`config.mk`:
```
export PLATFORM = ihp-sg13g2
export DESIGN_NAME = rotate_arbiter
export DESIGN_NICKNAME = d
export VERILOG_FILES = /design/src/rtl/rotate_arbiter.sv
export SDC_FILE = /design/constraint.sdc
export NUM_CORES = 1
export LEC_CHECK = 0
export BUFFER_PORTS_ARGS = -buffer_cell sg13g2_buf_2
export CAP_MARGIN = 25
export CORE_MARGIN = 24
export CORE_UTILIZATION = 52
export CTS_CLUSTER_SIZE = 5
export DETAILED_ROUTE_END_ITERATION = 10
export GPL_TIMING_DRIVEN = 0
export HOLD_SLACK_MARGIN = 0.06
export PLACE_DENSITY = 0.83
export SYNTH_ARGS = -nofsm -noshare
export SYNTH_HDL_FRONTEND = slang
export SYNTH_HIERARCHICAL = 1
export SYNTH_SLANG_ARGS = --single-unit
```
`constraint.sdc`:
```
create_clock -name clk -period 2.1 [get_ports clk]
set_input_delay 0.21 -clock clk [delete_from_list [all_inputs] [get_ports clk]]
set_output_delay 0.21 -clock clk [all_outputs]
set_load 0.05 [all_outputs]
```
`src/rtl/rotate_arbiter.sv`:
```
// Round-robin front end that shares one 32-bit barrel rotator between two requesters.
// One registered result stage with valid/ready handshakes and per-requester completion counters.

module rotate (
  input  logic [31:0] data_i,
  input  logic [4:0]  shift_i,
  input  logic        left_i,
  output logic [31:0] data_o
);

  logic [4:0]  amt_s;
  logic [31:0] st0_s;
  logic [31:0] st1_s;
  logic [31:0] st2_s;
  logic [31:0] st3_s;
  logic [31:0] st4_s;

  // A left rotate by k is a right rotate by (32-k) mod 32, so only right stages are built.
  always_comb begin
    amt_s  = left_i ? (5'd0 - shift_i) : shift_i;
    st0_s  = amt_s[0] ? {data_i[0],     data_i[31:1]}  : data_i;
    st1_s  = amt_s[1] ? {st0_s[1:0],    st0_s[31:2]}   : st0_s;
    st2_s  = amt_s[2] ? {st1_s[3:0],    st1_s[31:4]}   : st1_s;
    st3_s  = amt_s[3] ? {st2_s[7:0],    st2_s[31:8]}   : st2_s;
    st4_s  = amt_s[4] ? {st3_s[15:0],   st3_s[31:16]}  : st3_s;
    data_o = st4_s;
  end

endmodule

module rotate_arbiter #(
  parameter int   CNT_W   = 16,
  parameter logic RR_INIT = 1'b0
) (
  input  logic             clk,
  input  logic             rst_n,
  input  logic             req0_valid,
  output logic             req0_ready,
  input  logic [31:0]      req0_data,
  input  logic [4:0]       req0_shift,
  input  logic             req0_left,
  input  logic             req1_valid,
  output logic             req1_ready,
  input  logic [31:0]      req1_data,
  input  logic [4:0]       req1_shift,
  input  logic             req1_left,
  output logic             out_valid,
  input  logic             out_ready,
  output logic [31:0]      out_data,
  output logic             out_id,
  output logic [CNT_W-1:0] cnt0,
  output logic [CNT_W-1:0] cnt1
);

  localparam logic [CNT_W-1:0] CNT_ONE = {{(CNT_W-1){1'b0}}, 1'b1};

  logic             out_valid_q, out_valid_d;
  logic [31:0]      out_data_q,  out_data_d;
  logic             out_id_q,    out_id_d;
  logic             ptr_q,       ptr_d;
  logic [CNT_W-1:0] cnt0_q,      cnt0_d;
  logic [CNT_W-1:0] cnt1_q,      cnt1_d;

  logic        slot_free_s;
  logic        grant_vld_s;
  logic        grant_id_s;
  logic        accept_s;
  logic        consume_s;
  logic [31:0] rot_data_s;
  logic [4:0]  rot_shift_s;
  logic        rot_left_s;
  logic [31:0] rot_res_s;

  // Grant: contested requests go to the pointer, an uncontested one wins outright.
  always_comb begin
    grant_vld_s = 1'b0;
    grant_id_s  = 1'b0;
    if (req0_valid && req1_valid) begin
      grant_vld_s = 1'b1;
      grant_id_s  = ptr_q;
    end else if (req0_valid) begin
      grant_vld_s = 1'b1;
      grant_id_s  = 1'b0;
    end else if (req1_valid) begin
      grant_vld_s = 1'b1;
      grant_id_s  = 1'b1;
    end else begin
      grant_vld_s = 1'b0;
      grant_id_s  = 1'b0;
    end
  end

  assign slot_free_s = !out_valid_q || out_ready;
  assign accept_s    = grant_vld_s && slot_free_s;
  assign consume_s   = out_valid_q && out_ready;

  // rst_n gating keeps both readies low for the whole reset window.
  assign req0_ready  = rst_n && slot_free_s && grant_vld_s && (grant_id_s == 1'b0);
  assign req1_ready  = rst_n && slot_free_s && grant_vld_s && (grant_id_s == 1'b1);

  assign rot_data_s  = grant_id_s ? req1_data  : req0_data;
  assign rot_shift_s = grant_id_s ? req1_shift : req0_shift;
  assign rot_left_s  = grant_id_s ? req1_left  : req0_left;

  rotate u_rotate (
    .data_i  (rot_data_s),
    .shift_i (rot_shift_s),
    .left_i  (rot_left_s),
    .data_o  (rot_res_s)
  );

  // Next state: a new accept overrides a drain, so drain+accept never leaves a bubble.
  always_comb begin
    out_valid_d = out_valid_q;
    out_data_d  = out_data_q;
    out_id_d    = out_id_q;
    ptr_d       = ptr_q;
    cnt0_d      = cnt0_q;
    cnt1_d      = cnt1_q;
    if (accept_s) begin
      out_valid_d = 1'b1;
      out_data_d  = rot_res_s;
      out_id_d    = grant_id_s;
      ptr_d       = ~grant_id_s;
    end else if (consume_s) begin
      out_valid_d = 1'b0;
    end else begin
      out_valid_d = out_valid_q;
    end
    if (consume_s) begin
      if (out_id_q) begin
        cnt1_d = cnt1_q + CNT_ONE;
      end else begin
        cnt0_d = cnt0_q + CNT_ONE;
      end
    end else begin
      cnt0_d = cnt0_q;
    end
  end

  // State registers.
  always_ff @(posedge clk or negedge rst_n) begin
    if (!rst_n) begin
      out_valid_q <= 1'b0;
      out_data_q  <= 32'h0000_0000;
      out_id_q    <= 1'b0;
      ptr_q       <= RR_INIT;
      cnt0_q      <= {CNT_W{1'b0}};
      cnt1_q      <= {CNT_W{1'b0}};
    end else begin
      out_valid_q <= out_valid_d;
      out_data_q  <= out_data_d;
      out_id_q    <= out_id_d;
      ptr_q       <= ptr_d;
      cnt0_q      <= cnt0_d;
      cnt1_q      <= cnt1_d;
    end
  end

  assign out_valid = out_valid_q;
  assign out_data  = out_data_q;
  assign out_id    = out_id_q;
  assign cnt0      = cnt0_q;
  assign cnt1      = cnt1_q;

endmodule

```
==> results of run 1 <==
[per-stage QoR]
| step | setup TNS, ns | worst slack, ns | area, um2 |
|---|---|---|---|
| finish | -0.706 | -0.0629 | 14800 |
| global route | -4.11 | -0.216 | 14800 |
| CTS | -0.0167 | -0.0154 | 14500 |
| detailed placement | -27.35 | -0.958 | 12800 |
| global placement | -16.38 | -0.605 | 12300 |
| floorplan | 0 | 0.0365 | 11000 |
[critical path, stage by stage (launching register included)]
cell and delay (ns):
dfrbpq_2 0.19, o21ai_1 0.09, buf_2 0.12, buf_8 0.09, buf_16 0.07, mux2_1 0.16, buf_8 0.09, o21ai_1 0.12
nand4_1 0.15, buf_4 0.13, buf_8 0.08, buf_8 0.08, a221oi_1 0.22, or4_1 0.17, mux2_1 0.15, mux2_1 0.11
[state kept, by name, indices dropped and copies added, names as in the netlist]
register and flops:
out_data 32, cnt0 16, cnt1 16, out_id 1, out_valid 1, ptr_q 1
[placed cells by master, fill, tap and decap left out, drive strengths merged, types with 9 or more instances in the layout]
cell	instances
buf	307
a21oi	33
dfrbpq	67
nand2	48
mux2	135
or2	33
nand4	10
xnor2	25
nor2b	34
nor3	67
inv	19
or4	30
nand2b	33
nor2	9
a221oi	64
xor2	10
[cell type report]
cell class              count  area [um2]  area share [%]
plain buffers              57         708            4.80
clock buffers              17         749            5.08
clock inverters            13        70.8           0.480
inverters                   6        34.5           0.234
multi-input cells         561        7340            49.7
flip-flops and latches     67        3280            22.3
repair buffers            233        2570            17.4
[logic make-up after synthesis]
group,after synthesis,share of synthesized area [%]
AOI/OAI and AO/OA,104,11.8
xor gates and xnor gates,35,4.62
and+or+nand+nor,287,25.0
buffers and inverters,71,5.86
muxes,135,22.8
DFF,67,29.9
[power by group through the flow]
stage | Clock [mW] | Combinational (mW) | Sequential [mW]
final | 1.62 | 3.01 | 2.49
after global routing | 1.68 | 3.16 | 2.53
after CTS | 1.62 | 2.90 | 2.50
after detailed placement | 0 | 2.69 | 2.49
after global placement | 0 | 2.60 | 2.47
after floorplan | 0 | 1.23 | 3.09
[path summary, 6_finish.rpt]
| path | end | slack [ns] | depth (start not counted) |
|---|---|---|---|
| worst min-delay path | out_valid$_DFFE_PN0P_ | 0.12 | 2 |
| worst max-delay path | out_data[17]$_DFFE_PN0P_ | -0.06 | 15 |
| worst max register to register | out_data[17]$_DFFE_PN0P_ | -0.06 | 15 |
| min in group asynchronous | out_data[25]$_DFFE_PN0P_ | 0.41 | 3 |
| max in group asynchronous | cnt1[14]$_DFFE_PN0P_ | 1.28 | 4 |
| worst min register to register | cnt0[15]$_DFFE_PN0P_ | 0.28 | 1 |
[per-layer routing]
layer / vias to the layer above / track usage [%] / share of wire, %
Metal3: 596 / 18.3 / 42
Metal4: 66 / 1.13 / 9.8
Metal2: 3183 / 30.1 / 47
Metal5: - / 0.142 / 1.6
Metal1: 3162 / - / -
[repair_timing]
item,in CTS,in global routing
setup buffers,19,2
resized for setup,146,50
pin swaps,24,33
endpoints found under the setup margin,32,32
==> flow_metrics.py, run 1 <==
metrics = {
    "setup_path": {
        "worstPathMaxFanout": 8,
        "criticalPathCategory": "reg -> reg",
        "cp.required_ns": 2.26,
        "end_kind": "flop",
        "start_kind": "flop",
        "worstReg2RegStart": "ptr_q$_DFFE_PN0P_",
        "cp-startpoint": "ptr_q$_DFFE_PN0P_",
        "worstPathArrival_ns": 2.33,
    },
    "timing": {
        "slew_viol_final": 0,
        "max_slew_margin_pct": 89.2,
        "period_minus_slack_ns": 2.16,
        "clock-skew-final_ns": 0.0158,
        "rsz0062_at_grt": "yes",
        "period_share_pct": 103,
        "drv_fanout": 1,
        "setup_viol": 26,
        "clock.fmax_ghz": 0.462,
        "hold_violations": 0,
        "setup_ws_ns": -0.0629,
        "worstMarginPinSlew_ns": 0.271,
        "holdWs_ns": 0.117,
    },
    "routing": {
        "vias": 7007,
        "vias_per_cell": 7.34,
        "wl_per_cell_um": 36.9,
        "drc_errors": 0,
        "wl_metal2_mm": 16.4,
        "drt_iter0_markers": 914,
        "wl_metal4_mm": 3.46,
        "drt-pass1-iter-count": 5,
        "ant_nets": 0,
        "wl_metal3_mm": 14.7,
        "drt_wl_total_mm": 35.2,
    },
    "final_layout": {
        "drive_gt1_share_pct": 36.3,
        "postLayoutCoreUtil_pct": 72.8,
        "nFillCells": 845,
        "fin_nets": 1024,
        "syn2layout_area_growth_pct": 34.3,
        "fin_cells": 954,
        "antenna_cells": 0,
    },
    "power_and_ir_drop": {
        "p_int_mw": 4.71,
        "pwr-share-comb_pct": 42.3,
        "power.density_mw_per_mm2": 483,
        "p_sw_share_pct": 33.9,
        "p_leak_nw": 486,
        "power_mw": 7.12,
        "switching_power_mw": 2.41,
        "clkPwrFrac_pct": 22.7,
        "seqPwrFrac_pct": 35.0,
        "ir_drop_mv": 12.4,
    },
    "synth": {
        "synthTopCellsByArea": "dfrbpq_1 (30%), mux2_1 (17%), a221oi_1 (8.5%)",
        "syn-num-nets": 780,
        "seq_area_frac_synth_pct": 29.9,
        "netlist_area_mm2": 0.0110,
        "synthCells": 699,
        "ys_types": 32,
        "synthFlopType": "dfrbpq_1",
        "synth_top_area_share_pct": 29.9,
        "yosysMostFrequentCell": "mux2_1",
        "yosys_warnings": 4,
        "synth_area_leader_cell": "dfrbpq_1",
        "yosys-top-cells-count": "mux2_1 (104), dfrbpq_1 (67), nor3_1 (66)",
        "ys_seq_elements": 67,
        "syn_avg_cell_area_um2": 15.7,
    },
    "die": {
        "start_util_pct": 54.2,
        "tap_cells": 0,
        "die_h_um": 193,
        "coreArea_mm2": 0.0203,
        "die_w_um": 193,
        "die_area_mm2": 0.0374,
        "pin_count": 149,
        "num_rows": 37,
    },
    "placed_design": {
        "gp_congestion": 0.597,
        "dp_hpwl_mm": 26.7,
        "portBuffers": 148,
        "dpl.cell_count": 911,
    },
    "run_status": {
        "violations": "fanout limit, setup timing",
        "status": "finished, violations left",
    },
    "worst_hold_path": {
        "worstHoldStart": "out_ready",
        "min_path_type": "in -> reg",
    },
    "global_route": {
        "grt_pass1_wl_mm": 50.7,
        "grt_pass1_vias": 6789,
        "grt_usage_pct": 12.1,
        "antenna_found_initial": 0,
        "grt_max_degree": 17,
        "overflow": 0,
    },
    "clock_network": {
        "cts_max_path_buffers": 2,
        "clk_latency_ns": 0.30,
        "cts.clk_slew.worst_paths_ns": 0.03,
        "cts.sinks": 67,
        "htreeDepth": 4,
        "cts_root_buf": "buf_8",
        "cts_tree": "done",
        "cts_buffers": 17,
        "cts_hold_buffers": 0,
    },
    "flow_run": {
        "maxCapViolations": 0,
    },
}
Note: power is estimated with default switching activity, not from simulation.
==> run 2: changes to the inputs <==
- ABC_AREA: default -> 1
- CELL_PAD_IN_SITES_DETAIL_PLACEMENT: default -> 0
- CELL_PAD_IN_SITES_GLOBAL_PLACEMENT: default -> 1
- CORE_UTILIZATION: 52 -> 38
- PLACE_DENSITY: 0.83 -> 0.81
==> run 2 against run 1 <==
  * Largest power group unchanged
  * Largest cell class unchanged
  * Count of clock-buffer cells in the layout did not move
  * Routed wire length fell by 21%
  * Non-clock buffer count is 31 lower
  * The flow finishes with violations (fanout limit)
==> flow_metrics.py, run 2 <==
metrics = {
    "timing": {
        "clock-skew-final_ns": 0.00544,
        "setup_ws_ns": 0.0969,
        "slew_viol_final": 0,
        "period_share_pct": 95.4,
        "max_slew_margin_pct": 87.9,
        "hold_violations": 0,
        "period_minus_slack_ns": 2.00,
        "tns_ns": 0,
        "worstMarginPinSlew_ns": 0.304,
        "clock.fmax_ghz": 0.499,
        "setup_viol": 0,
        "drv_fanout": 1,
    },
    "power_and_ir_drop": {
        "power.density_mw_per_mm2": 542,
        "seqPwrFrac_pct": 35.0,
        "pwr-share-comb_pct": 41.7,
        "p_sw_share_pct": 35.3,
        "p_leak_nw": 873,
        "p_int_mw": 4.50,
        "ir_drop_mv": 11.3,
        "clkPwrFrac_pct": 23.3,
        "power_mw": 6.95,
        "switching_power_mw": 2.45,
    },
    "clock_network": {
        "cts.clk_slew.worst_paths_ns": 0.03,
        "cts_max_path_buffers": 2,
        "cts.sinks": 67,
        "clk_latency_ns": 0.29,
        "htreeDepth": 4,
        "cts_tree": "done",
        "cts_hold_buffers": 0,
        "cts_root_buf": "buf_8",
        "cts_buffers": 17,
    },
    "final_layout": {
        "final_common_cell": "nand3_1",
        "design_area_mm2": 0.0128,
        "syn2layout_area_growth_pct": 29.7,
        "nFillCells": 1569,
        "most-common-layout-cells": "nand3_1 (232), buf_2 (185), nand2_1 (141), inv_1 (76), mux2_1 (69)",
        "largest_reg_flops": 32,
        "fin_nets": 1050,
        "drive_gt1_share_pct": 29.7,
        "antenna_cells": 0,
    },
    "placed_design": {
        "portBuffers": 148,
        "gp_congestion": 0.516,
        "post-place-ws_ns": -0.628,
        "placed_area_mm2": 0.0116,
        "dp_hpwl_mm": 23.5,
    },
    "setup_path": {
        "slowest_delay_ns": 0.18,
        "criticalPathCategory": "reg -> reg",
        "crit_chain": "inv_1 > a21oi_2 > buf_8 > buf_8 > buf_8 > mux2_1 > buf_8 > inv_2 > buf_2 > buf_2 > nand2_1 > nand2_1 > nand3_1 > nand3_1 > nand3_1 > nand3_1 > nand2_1 > mux2_1",
        "cp.required_ns": 2.27,
        "ff2ff_path_depth": 18,
        "end_kind": "flop",
        "slowest_stage": "dfrbpq_1",
        "worstPathMaxFanout": 8,
        "worstPathArrival_ns": 2.18,
        "critPathTopFamily": "simple AND/OR/NAND/NOR gates",
        "critical_path_buf_inv_count": 8,
        "start_kind": "flop",
        "crit_cells": 18,
    },
    "global_route": {
        "antenna_found_initial": 0,
        "grtUsagemetal2_pct": 20.2,
        "metal3_usage_pct": 13.2,
        "grt_pass1_wl_mm": 41.6,
        "grt_max_degree": 17,
        "grt_pass1_vias": 5989,
        "top_usage_layer": "Metal2",
        "grt_usage_pct": 8.24,
        "overflow": 0,
        "gr-usage-metal4_pct": 0.375,
    },
    "run_status": {
        "violations": "fanout limit",
        "status": "finished, violations left",
    },
    "synth": {
        "netlist_area_mm2": 0.00988,
        "synthTopCellsByArea": "dfrbpq_1 (33%), nand3_1 (21%), mux2_1 (13%)",
        "ys_seq_elements": 67,
        "yosysMostFrequentCell": "nand3_1",
        "ys_types": 26,
        "synth_top_area_share_pct": 33.2,
        "syn_avg_cell_area_um2": 13.4,
        "yosys_warnings": 4,
        "yosys-top-cells-count": "nand3_1 (232), nand2_1 (145), mux2_1 (70)",
        "synthFlopType": "dfrbpq_1",
        "synth_area_leader_cell": "dfrbpq_1",
        "synthCells": 738,
        "seq_area_frac_synth_pct": 33.2,
        "syn-num-nets": 819,
    },
    "worst_hold_path": {
        "min_path_type": "in -> reg",
        "hold_depth": 3,
    },
    "routing": {
        "vias_per_cell": 5.84,
        "vias": 5728,
        "drt_wl_total_mm": 27.7,
        "ant_nets": 0,
        "drt-pass1-iter-count": 4,
        "drc_errors": 0,
        "drt_iter0_markers": 254,
        "wl_per_cell_um": 28.3,
    },
    "die": {
        "die_area_mm2": 0.0438,
        "pin_count": 149,
        "die_w_um": 209,
        "coreArea_mm2": 0.0255,
        "num_rows": 42,
        "die_h_um": 209,
        "start_util_pct": 38.7,
        "tap_cells": 0,
    },
    "flow_run": {
        "maxCapViolations": 0,
    },
}
-- run 2: changes by cell type after synthesis, sizes merged, moves of 21 or more --
cell | before | now
nand2 | 48 | 178
inv | 6 | 67
nand3 | 8 | 232
nor2b | 34 | 7
nor3 | 67 | 12
or2 | 33 | 0
a21oi | 33 | 12
mux2 | 135 | 70
or4 | 30 | 0
nand2b | 33 | 1
a221oi | 64 | 0
-- run 2: cell families after synthesis --
| family | Yosys count | share of synthesized area, % |
|---|---|---|
| compound gates | 16 | 1.56 |
| xor+xnor | 23 | 3.38 |
| buf+inv | 114 | 9.36 |
| flops | 67 | 33.2 |
| mux | 70 | 12.9 |
| simple gates | 448 | 39.6 |
-- run 2: layout make-up --
| class | count | area, um2 | area share [%] |
|---|---|---|---|
| flip-flops and latches | 67 | 3280 | 25.6 |
| clock buffers | 17 | 749 | 5.85 |
| plain buffers | 46 | 568 | 4.43 |
| inverters | 67 | 376 | 2.93 |
| multi-input cells | 557 | 5700 | 44.4 |
| repair buffers | 213 | 2070 | 16.2 |
| clock inverters | 13 | 70.8 | 0.552 |
-- run 2: what timing repair did --
item	in CTS	in global routing
endpoints found under the setup margin	32	32
hold endpoints to repair	0	0
resized for setup	52	23
setup buffers	7	5
pin swaps	12	22
-- run 2: per-layer routing --
metal	vias up	part of all wire, %	wire length [um]
Metal1	3003	-	-
Metal2	2572	53	14600
Metal3	153	43	12000
Metal4	0	3.8	1050
Metal5	-	0	0
-- run 2: worst register-to-register path, delay by kind of cell, from the launching register on --
kind | cells | stage delay (ns)
and+or+nand+nor | 7 | 0.71
buffers and inverters | 8 | 0.62
muxes | 2 | 0.29
DFF | 1 | 0.18
AOI/OAI and AO/OA | 1 | 0.07
-- run 2: metrics by stage --
step / hold WS, ns / utilization (%) / std cells
after CTS: 0.125 / 49.6 / 976
after global routing: 0.146 / 50.2 / 980
after detailed placement: 0.279 / 45.5 / 939
after floorplan: 0.291 / - / 738
after global placement: 0.274 / 44.0 / 886
final: 0.139 / 50.2 / 980
-- run 2: final timing paths --
kind                                            from                  endpoint  slack, ns
worst max register to register     ptr_q$_DFFE_PN0P_  out_data[18]$_DFFE_PN0P_        0.1
worst max-delay path               ptr_q$_DFFE_PN0P_  out_data[18]$_DFFE_PN0P_        0.1
worst min-delay path                       out_ready     out_valid$_DFFE_PN0P_       0.14
min in group asynchronous                      rst_n   out_data[6]$_DFFE_PN0P_       0.22
max in group asynchronous                      rst_n   out_data[3]$_DFFE_PN0P_       1.16
worst min register to register  cnt1[15]$_DFFE_PN0P_      cnt1[15]$_DFFE_PN0P_       0.28
-- run 2: power by group through the flow --
stage | sequential, mW | clock (mW) | combinational, mW
final | 2.44 | 1.62 | 2.90
after global routing | 2.47 | 1.69 | 3.11
after CTS | 2.44 | 1.63 | 2.86
after detailed placement | 2.45 | 0 | 2.77
after global placement | 2.44 | 0 | 2.69
after floorplan | 3.08 | 0 | 1.26
==> run 3: changes to the inputs <==
- ABC_AREA: 1 -> 0
- CAP_MARGIN: 25 -> 20
- CORE_UTILIZATION: 38 -> 40
- SKIP_CTS_REPAIR_TIMING: default -> 1
==> run 3 against run 2 <==
  * The run ends with fanout limit, setup timing unresolved
  * Largest cell class unchanged
  * Power is 3.4% higher
  * Sequential share of layout area decreased by 4.3 points
  * Fmax shrank 4.9%
  * Critical path depth is 2 lower
  * Clock skew shrank 0.0028 ns
  * Count of clock-buffer cells in the layout did not move
  * Highest routed layer is now Metal5
==> flow_metrics.py, run 3 (synthesized netlist as in run 1, its figures left out) <==
metrics = {
    "run_status": {
        "status": "finished, violations left",
        "violations": "fanout limit, setup timing",
    },
    "die": {
        "num_rows": 43,
        "pin_count": 149,
        "tap_cells": 0,
        "die_w_um": 214,
        "start_util_pct": 40.8,
        "coreArea_mm2": 0.0269,
        "die_area_mm2": 0.0457,
        "die_h_um": 214,
    },
    "timing": {
        "period_minus_slack_ns": 2.11,
        "drv_fanout": 1,
        "max_slew_margin_pct": 89.1,
        "rsz0062_at_grt": "yes",
        "setup_viol": 2,
        "slew_viol_final": 0,
        "clock-skew-final_ns": 0.00262,
        "worstMarginPinSlew_ns": 0.274,
        "clock.fmax_ghz": 0.475,
        "setup_ws_ns": -0.00585,
        "period_share_pct": 100,
        "hold_violations": 0,
        "holdWs_ns": 0.0921,
    },
    "setup_path": {
        "start_kind": "flop",
        "ff2ff_path_depth": 16,
        "cp.required_ns": 2.27,
        "worstReg2RegStart": "ptr_q$_DFFE_PN0P_",
        "worstPathArrival_ns": 2.28,
        "worst-r2r-setup-slack_ns": -0.006,
        "criticalPathCategory": "reg -> reg",
        "worstPathMaxFanout": 8,
        "end_kind": "flop",
        "r2r-end": "out_data[20]$_DFFE_PN0P_",
    },
    "global_route": {
        "grt_pass1_vias": 6562,
        "grt_pass1_wl_mm": 47.9,
        "grt_usage_pct": 9.41,
        "antenna_found_initial": 0,
        "overflow": 0,
        "grt_max_degree": 17,
    },
    "worst_hold_path": {
        "hold_depth": 2,
        "min_path_type": "in -> reg",
        "hold_end": "out_valid$_DFFE_PN0P_",
        "worstHoldStart": "out_ready",
    },
    "clock_network": {
        "cts.clk_slew.worst_paths_ns": 0.03,
        "htreeDepth": 4,
        "cts_root_buf": "buf_8",
        "clk_latency_ns": 0.29,
        "cts_max_path_buffers": 2,
        "cts_tree": "done",
        "cts.sinks": 67,
        "cts_buffers": 17,
    },
    "final_layout": {
        "multi_input_area_mm2": 0.00749,
        "seq_area_mm2": 0.00328,
        "antenna_cells": 0,
        "most-common-layout-cells": "buf_2 (181), mux2_1 (101), dfrbpq_1 (67), a221oi_1 (64), buf_1 (50)",
        "final_common_cell": "buf_2",
        "fin_cells": 962,
        "largest_reg_flops": 32,
        "drive_gt1_share_pct": 39.2,
        "fin_nets": 1032,
        "nFillCells": 1415,
        "syn2layout_area_growth_pct": 39.9,
        "postLayoutCoreUtil_pct": 57.1,
    },
    "routing": {
        "drt-pass1-iter-count": 5,
        "wl_per_cell_um": 35.7,
        "drt_wl_total_mm": 34.3,
        "vias": 6662,
        "vias_per_cell": 6.93,
        "drt_iter0_markers": 575,
        "ant_nets": 0,
        "drc_errors": 0,
    },
    "power_and_ir_drop": {
        "power.density_mw_per_mm2": 467,
        "p_leak_nw": 860,
        "ir_drop_mv": 5.90,
        "power_mw": 7.19,
    },
    "placed_design": {
        "gp_congestion": 0.578,
        "dpl.cell_count": 910,
        "portBuffers": 148,
        "dp_hpwl_mm": 27.4,
    },
    "flow_run": {
        "maxCapViolations": 0,
    },
}
-- run 3: how the worst max path moves through the flow --
stage,from,depth (start not counted),to
floorplan,req0_valid,13,out_data[18]$_DFFE_PN0P_
global placement,req0_valid,14,out_data[24]$_DFFE_PN0P_
detailed placement,req0_valid,16,out_data[22]$_DFFE_PN0P_
CTS,ptr_q$_DFFE_PN0P_,14,out_data[22]$_DFFE_PN0P_
global route,ptr_q$_DFFE_PN0P_,15,out_data[16]$_DFFE_PN0P_
finish,ptr_q$_DFFE_PN0P_,16,out_data[20]$_DFFE_PN0P_
-- run 3: critical path: stages, from the launching register on --
cell	delay [ns]
dfrbpq_1	0.18
o21ai_1	0.10
buf_2	0.13
buf_8	0.09
buf_16	0.07
mux2_1	0.16
buf_8	0.09
buf_8	0.08
buf_16	0.08
buf_8	0.08
buf_8	0.09
or2_1	0.14
a21oi_2	0.11
nor3_2	0.06
or4_1	0.28
mux2_1	0.15
mux2_1	0.11
-- run 3: per-layer routing --
layer	track usage [%]	vias up	wire length, um
Metal1	-	3180	-
Metal2	22.4	3097	16200
Metal3	15.6	358	15400
Metal4	0.429	27	2530
Metal5	0	-	202
-- run 3: layout make-up --
type | instances | share of cell area [%]
repair buffers | 239 | 18.3
multi-input cells | 561 | 48.7
plain buffers | 59 | 6.04
flip-flops and latches | 67 | 21.3
clock inverters | 13 | 0.460
clock buffers | 17 | 4.87
inverters | 6 | 0.248
-- run 3: where the power goes --
group	internal [mW]	switching, mW	total, mW
clock network	1.16	0.452	1.61
registers	2.28	0.191	2.47
logic	1.38	1.73	3.11
-- run 3: per-stage QoR --
stage	cell area, um2	setup TNS [ns]	worst slack (ns)
global placement	12300	-17.99	-0.622
global route	15400	-2.54	-0.118
floorplan	11000	0	0.0365
finish	15400	-0.0104	-0.00585
CTS	13600	-25.37	-0.831
detailed placement	12800	-28.49	-0.929
